--- src/rtl/max_exp_group_seq.sv ---
// ---------------------------------------------------------------------------
// max_exp_group_seq
//   Sequential max-exponent finder used for block-floating-point alignment
//   ahead of the MAC array. One exponent per accepted beat goes through a
//   single shared comparator/mux pair. After GROUP_SIZE beats the group
//   maximum is presented on o_max_exp with o_valid. The result is held
//   until downstream takes it. This trades throughput (one group per
//   GROUP_SIZE+1 cycles at best) for the area of an unrolled compare tree.
//
// Parameters
//   EXP_W       exponent width, compared as an unsigned number
//   GROUP_SIZE  elements per group, 1..255
//   CNT_W       element counter width, 2**CNT_W > GROUP_SIZE
//
// Ports
//   i_clk      in   1      clock, rising edge
//   i_rst_n    in   1      asynchronous active-low reset
//   i_clear    in   1      synchronous abort of the current group/result
//   i_valid    in   1      upstream exponent valid
//   o_ready    out  1      an exponent can be accepted this cycle
//   i_exp      in   EXP_W  exponent beat
//   o_valid    out  1      group result valid (registered)
//   i_ready    in   1      downstream accepts the result
//   o_max_exp  out  EXP_W  maximum exponent of the last completed group
//   o_count    out  CNT_W  elements accepted so far in the current group
//   o_busy     out  1      group in progress or result pending
// ---------------------------------------------------------------------------
module max_exp_group_seq #(
  parameter int EXP_W      = 6,
  parameter int GROUP_SIZE = 9,
  parameter int CNT_W      = 8
) (
  input  logic             i_clk,
  input  logic             i_rst_n,
  input  logic             i_clear,
  input  logic             i_valid,
  output logic             o_ready,
  input  logic [EXP_W-1:0] i_exp,
  output logic             o_valid,
  input  logic             i_ready,
  output logic [EXP_W-1:0] o_max_exp,
  output logic [CNT_W-1:0] o_count,
  output logic             o_busy
);

  typedef enum logic {
    ACCUM = 1'b0,
    DONE  = 1'b1
  } state_t;

  // Counter value of the beat that closes a group.
  localparam logic [CNT_W-1:0] LAST_IDX = CNT_W'(GROUP_SIZE - 1);

  // First beat of a group loads unconditionally; afterwards only a strictly
  // larger exponent replaces the running max, so ties keep the old value.
  function automatic logic [EXP_W-1:0] max_sel(
    input logic [EXP_W-1:0] cur,
    input logic [EXP_W-1:0] cand,
    input logic             first
  );
    logic [EXP_W-1:0] res;
    if (first)
      res = cand;
    else if (cand > cur)
      res = cand;
    else
      res = cur;
    return res;
  endfunction

  state_t           state_p0;
  logic [CNT_W-1:0] cnt_p0;
  logic [EXP_W-1:0] run_max_p0;
  logic [EXP_W-1:0] max_exp_p0;
  logic             vld_p0;

  logic             accept;
  logic             last_beat;
  logic [EXP_W-1:0] next_max;

  always_comb begin
    accept    = 1'b0;
    last_beat = 1'b0;
    next_max  = run_max_p0;
    accept    = i_valid && (state_p0 == ACCUM);
    last_beat = (cnt_p0 == LAST_IDX);
    next_max  = max_sel(run_max_p0, i_exp, (cnt_p0 == '0));
  end

  // ---- stage p0: accumulate / hold result ----
  always_ff @(posedge i_clk or negedge i_rst_n) begin
    if (!i_rst_n) begin
      state_p0   <= ACCUM;
      cnt_p0     <= '0;
      run_max_p0 <= '0;
      max_exp_p0 <= '0;
      vld_p0     <= 1'b0;
    end else if (i_clear) begin
      // Abort wins over a same-cycle beat or result handshake; the last
      // published maximum is deliberately left in place.
      state_p0 <= ACCUM;
      cnt_p0   <= '0;
      vld_p0   <= 1'b0;
    end else begin
      case (state_p0)
        ACCUM: begin
          if (accept) begin
            run_max_p0 <= next_max;
            if (last_beat) begin
              state_p0   <= DONE;
              cnt_p0     <= '0;
              max_exp_p0 <= next_max;
              vld_p0     <= 1'b1;
            end else begin
              cnt_p0 <= cnt_p0 + CNT_W'(1);
            end
          end
        end
        DONE: begin
          if (i_ready) begin
            state_p0 <= ACCUM;
            vld_p0   <= 1'b0;
          end
        end
        default: begin
          state_p0 <= ACCUM;
          cnt_p0   <= '0;
          vld_p0   <= 1'b0;
        end
      endcase
    end
  end

  // ---- outputs: registered result, state decodes ----
  assign o_valid   = vld_p0;
  assign o_max_exp = max_exp_p0;
  assign o_count   = cnt_p0;
  assign o_ready   = (state_p0 == ACCUM);
  assign o_busy    = (cnt_p0 != '0) || vld_p0;

endmodule

--- config.mk ---
export PLATFORM = asap7
export DESIGN_NAME = max_exp_group_seq
export DESIGN_NICKNAME = d
export VERILOG_FILES = /design/src/rtl/max_exp_group_seq.sv
export SDC_FILE = /design/constraint.sdc
export NUM_CORES = 1
export LEC_CHECK = 0
export BUFFER_PORTS_ARGS = -buffer_cell BUFx2_ASAP7_75t_R
export CAP_MARGIN = 5
export CORE_ASPECT_RATIO = 0.5
export CORE_MARGIN = 1
export CORE_UTILIZATION = 46
export CORNER = TC
export CTS_CLUSTER_DIAMETER = 5
export DETAILED_ROUTE_END_ITERATION = 12
export GPL_ROUTABILITY_DRIVEN = 0
export PLACE_DENSITY = 0.69
export REMOVE_ABC_BUFFERS = 1
export SLEW_MARGIN = 10
export SYNTH_ARGS = -nofsm -noshare
export SYNTH_HDL_FRONTEND = slang
export SYNTH_SLANG_ARGS = --single-unit
--- constraint.sdc ---
# times in ps, capacitances in fF
create_clock -name i_clk -period 335 [get_ports i_clk]
set_input_delay 67 -clock i_clk [delete_from_list [all_inputs] [get_ports i_clk]]
set_output_delay 67 -clock i_clk [all_outputs]
set_load 1 [all_outputs]
==> run_results.csv <==
group,metric,value,unit
clock_tree,path_clk_slew,36,ps
drt,drt-total-wl,345,µm
status,status,"completed",
yosys,yosysMostFrequentCell,"INVx1",
pwr,power.leakage,0.01691,µW
placed_design,place_inst,211,
sta,finalHoldViolations,0,
drt,drc,0,
clock_tree,cts_tree,"done",
floorplan,rows,16,
critical_path,worst_ep_arrival_time,250,ps
layout,area_growth,17.50,%
pwr,pwr_density_cell,6260,nW/µm²
sta,slew_headroom,69.36,%
yosys,seq_area_frac_synth,43.90,%
pwr,clockPowerShare,23.6,%
drt,route.m3.wl,164,µm
placed_design,io_buffers,27,
yosys,postSynth.asyncResetShare,100.0,%
sta,worst_slew_pin_slew,98.03,ps
yosys,synth_compound_area_share,17.88,%
layout,drive_gt1_share,36.26,%
drt,initialDrtViolationCount,29,
floorplan,fp.coreArea,38.96,µm²
pwr,peakVddDrop,0.001612,V
grt,grt_pass1_wl,581,µm
pwr,finalPower,139.7,µW
grt,grt_pass1_vias,1284,
sta,skew,4.476,ps
yosys,ys_types,29,
clock_tree,postCtsSetupBuffers,0,
floorplan,initial_core_util,48.77,%
drt,vias_per_cell,6.327,
clock_tree,postCtsHoldBufs,0,
yosys,netlist.area_leader.share,43.90,%
sta,maxSlewViolCount,0,
pwr,p_int,89.13,µW
yosys,synth_area_leaders,"DFFASRHQNx1, OA211x2, INVx1, OR4x1, NAND2x1",
layout,fin_nets,195,
worst_hold_path,hold_class,"in2async",
drt,ant_nets,0,
yosys,ys_top_cells_by_count,"INVx1, DFFASRHQNx1, OA211x2",
pwr,switchingPower,50.59,µW
drt,first_pass_iters,4,
clock_tree,htree_levels,1,
floorplan,pin_count,28,
clock_tree,cts_buffers,3,
floorplan,die_area,72.56,µm²
yosys,synthSimpleGateAreaFrac,24.79,%
yosys,syn_area,19.00,µm²
layout,fin_cells,214,
sta,period_needed,317.1,ps
grt,overflow,0,
sta,max_freq,3154,MHz
sta,setup_viol,0,
critical_path,critical_path_class,"reg2out",
flow_run,max-cap-violations,0,
yosys,synth_comb_area_leader,"simple AND/OR/NAND/NOR gates",
critical_path,critPathLaunchType,"flip-flop",
drt,routedWlPerCell,1.612,µm
sta,period_share,94.65,%
yosys,yosys.area_share.adder,0.6907,%
yosys,syn_inst,136,
yosys,synth_flop_cell,"DFFASRHQNx1",
clock_tree,cts_max_path_buffers,2,
sta,rsz0062_at_grt,"false",
floorplan,die-width,11.09,µm
clock_tree,ctsResizeCount,0,
pwr,switching_share,36.20,%
critical_path,crit_fanout,5,
layout,antenna_cells,0,
placed_design,hpwlAfterDp,245.6,µm
critical_path,cp-end-kind,"output pin",
grt,grt_usage,6.276,%
clock_tree,root_buffer,"BUFx2",
yosys,yosys.area.top_type,"DFFASRHQNx1",
floorplan,die_y,6.544,µm
drt,m2_length,132,µm
yosys,yosys_register_bits,22,
drt,wl_m4,28,µm
pwr,pwr-share-seq,49.2,%
yosys,synthXorXnorAreaFrac,2.533,%
drt,vias,1354,
layout,utilization,57.30,%
yosys,synth_warnings,1,
yosys,postSynthAreaPerCell,0.1397,µm²
clock_tree,clkLatencyLatePin,48,ps
critical_path,required,268,ps
sta,tns,0,ps
pwr,pwr-share-comb,27.2,%
clock_tree,clock-sinks,22,
grt,grt_max_degree,23,
## cells by family (layout without fill, tap and decap cells)
logic type | Yosys count | count (layout)
fa+ha+maj | 1 | 1
other cells | 1 | 22
simple gates | 48 | 48
compound gates | 30 | 30
xor+xnor | 3 | 3
buf+inv | 31 | 56
flops | 22 | 22
## critical path: stages (launching register included)
cell and delay, ps:
DFFASRHQNx1 80, AND5x2 49, AND4x1 40, NAND2x1 11, BUFx2 20
## stage by stage
stage	instance area (µm²)	setup WS, ps	hold slack (ps)
2_1_floorplan	19.11	25.27	45.84
3_3_place_gp	22.10	43.34	63.60
3_5_place_dp	22.10	40.89	64.64
4_1_cts	22.32	18.77	27.31
5_1_grt	22.32	9.859	25.55
6_report	22.32	17.91	25.03
## state kept, by name (all words and copies together), names as in the netlist
signal,flops
run_max_p0,6
o_valid,1
o_max_exp,6
o_count,8
state_p0,1
## per-layer routing
metal / share of wire [%] / vias to the layer above / global-route usage (%)
M7: 0 / - / 0
M6: 0 / 0 / 0
M5: 5.5 / 0 / 2.686
M4: 8.1 / 22 / 2.010
M3: 48 / 74 / 12.04
M2: 38 / 727 / 14.06
M1: - / 531 / -
## layout make-up
class,count,area [µm²]
fillers,223,16.64
well taps,32,0.9331
flip-flops and latches,22,8.340
multi-input cells,82,8.719
repair buffers,28,2.056
inverters,25,1.094
tie cells,22,0.9623
clock buffers,3,0.2187
## power groups by stage
stage               registers (µW)  clock network [µW]  logic [µW]
floorplan                     69.9                   0        28.3
global route                  69.2                35.5        40.6
global placement              70.7                   0        37.7
CTS                           68.7                33.1        38.1
finish                        68.8                32.9        38.0
detailed placement            70.8                   0        37.9
## cells in the final DEF (no fill, tap or decap)
master and instances:
NAND2x1 9, OR4x1 8, OR2x2 8, OA22x2 1, AOI21x1 2, BUFx2 30, OAI21x1 4, NAND3x1 1
AND5x2 1, OR3x1 5, OR5x1 1, AND4x1 2, AO21x1 6, AO22x1 2, OA211x2 13, BUFx3 1
INVx1 25, MAJx2 1, NOR2x1 2, NAND2x2 1, AO221x1 1, AND2x2 6, DFFASRHQNx1 22, AO21x2 1
TIEHIx1 22, AND3x1 4, XNOR2x2 3
## worst paths after layout
path                                            from                         to  slack [ps]  cells past startpoint
hold / removal                               i_rst_n     o_count[4]$_DFFE_PN0P_          25                      1
min in group i_clk                           i_clear     o_count[0]$_DFFE_PN0P_          30                      2
setup reg to reg              o_count[4]$_DFFE_PN0P_   o_max_exp[2]$_DFFE_PN0P_          35                      6
hold reg to reg            run_max_p0[4]$_DFFE_PN0P_  run_max_p0[4]$_DFFE_PN0P_          63                      1
max in group asynchronous                    i_rst_n        o_valid$_DFFE_PN0P_         285                      1
setup / recovery              o_count[4]$_DFFE_PN0P_                     o_busy          18                      4
No activity file was read; power rests on OpenSTA's default activity.
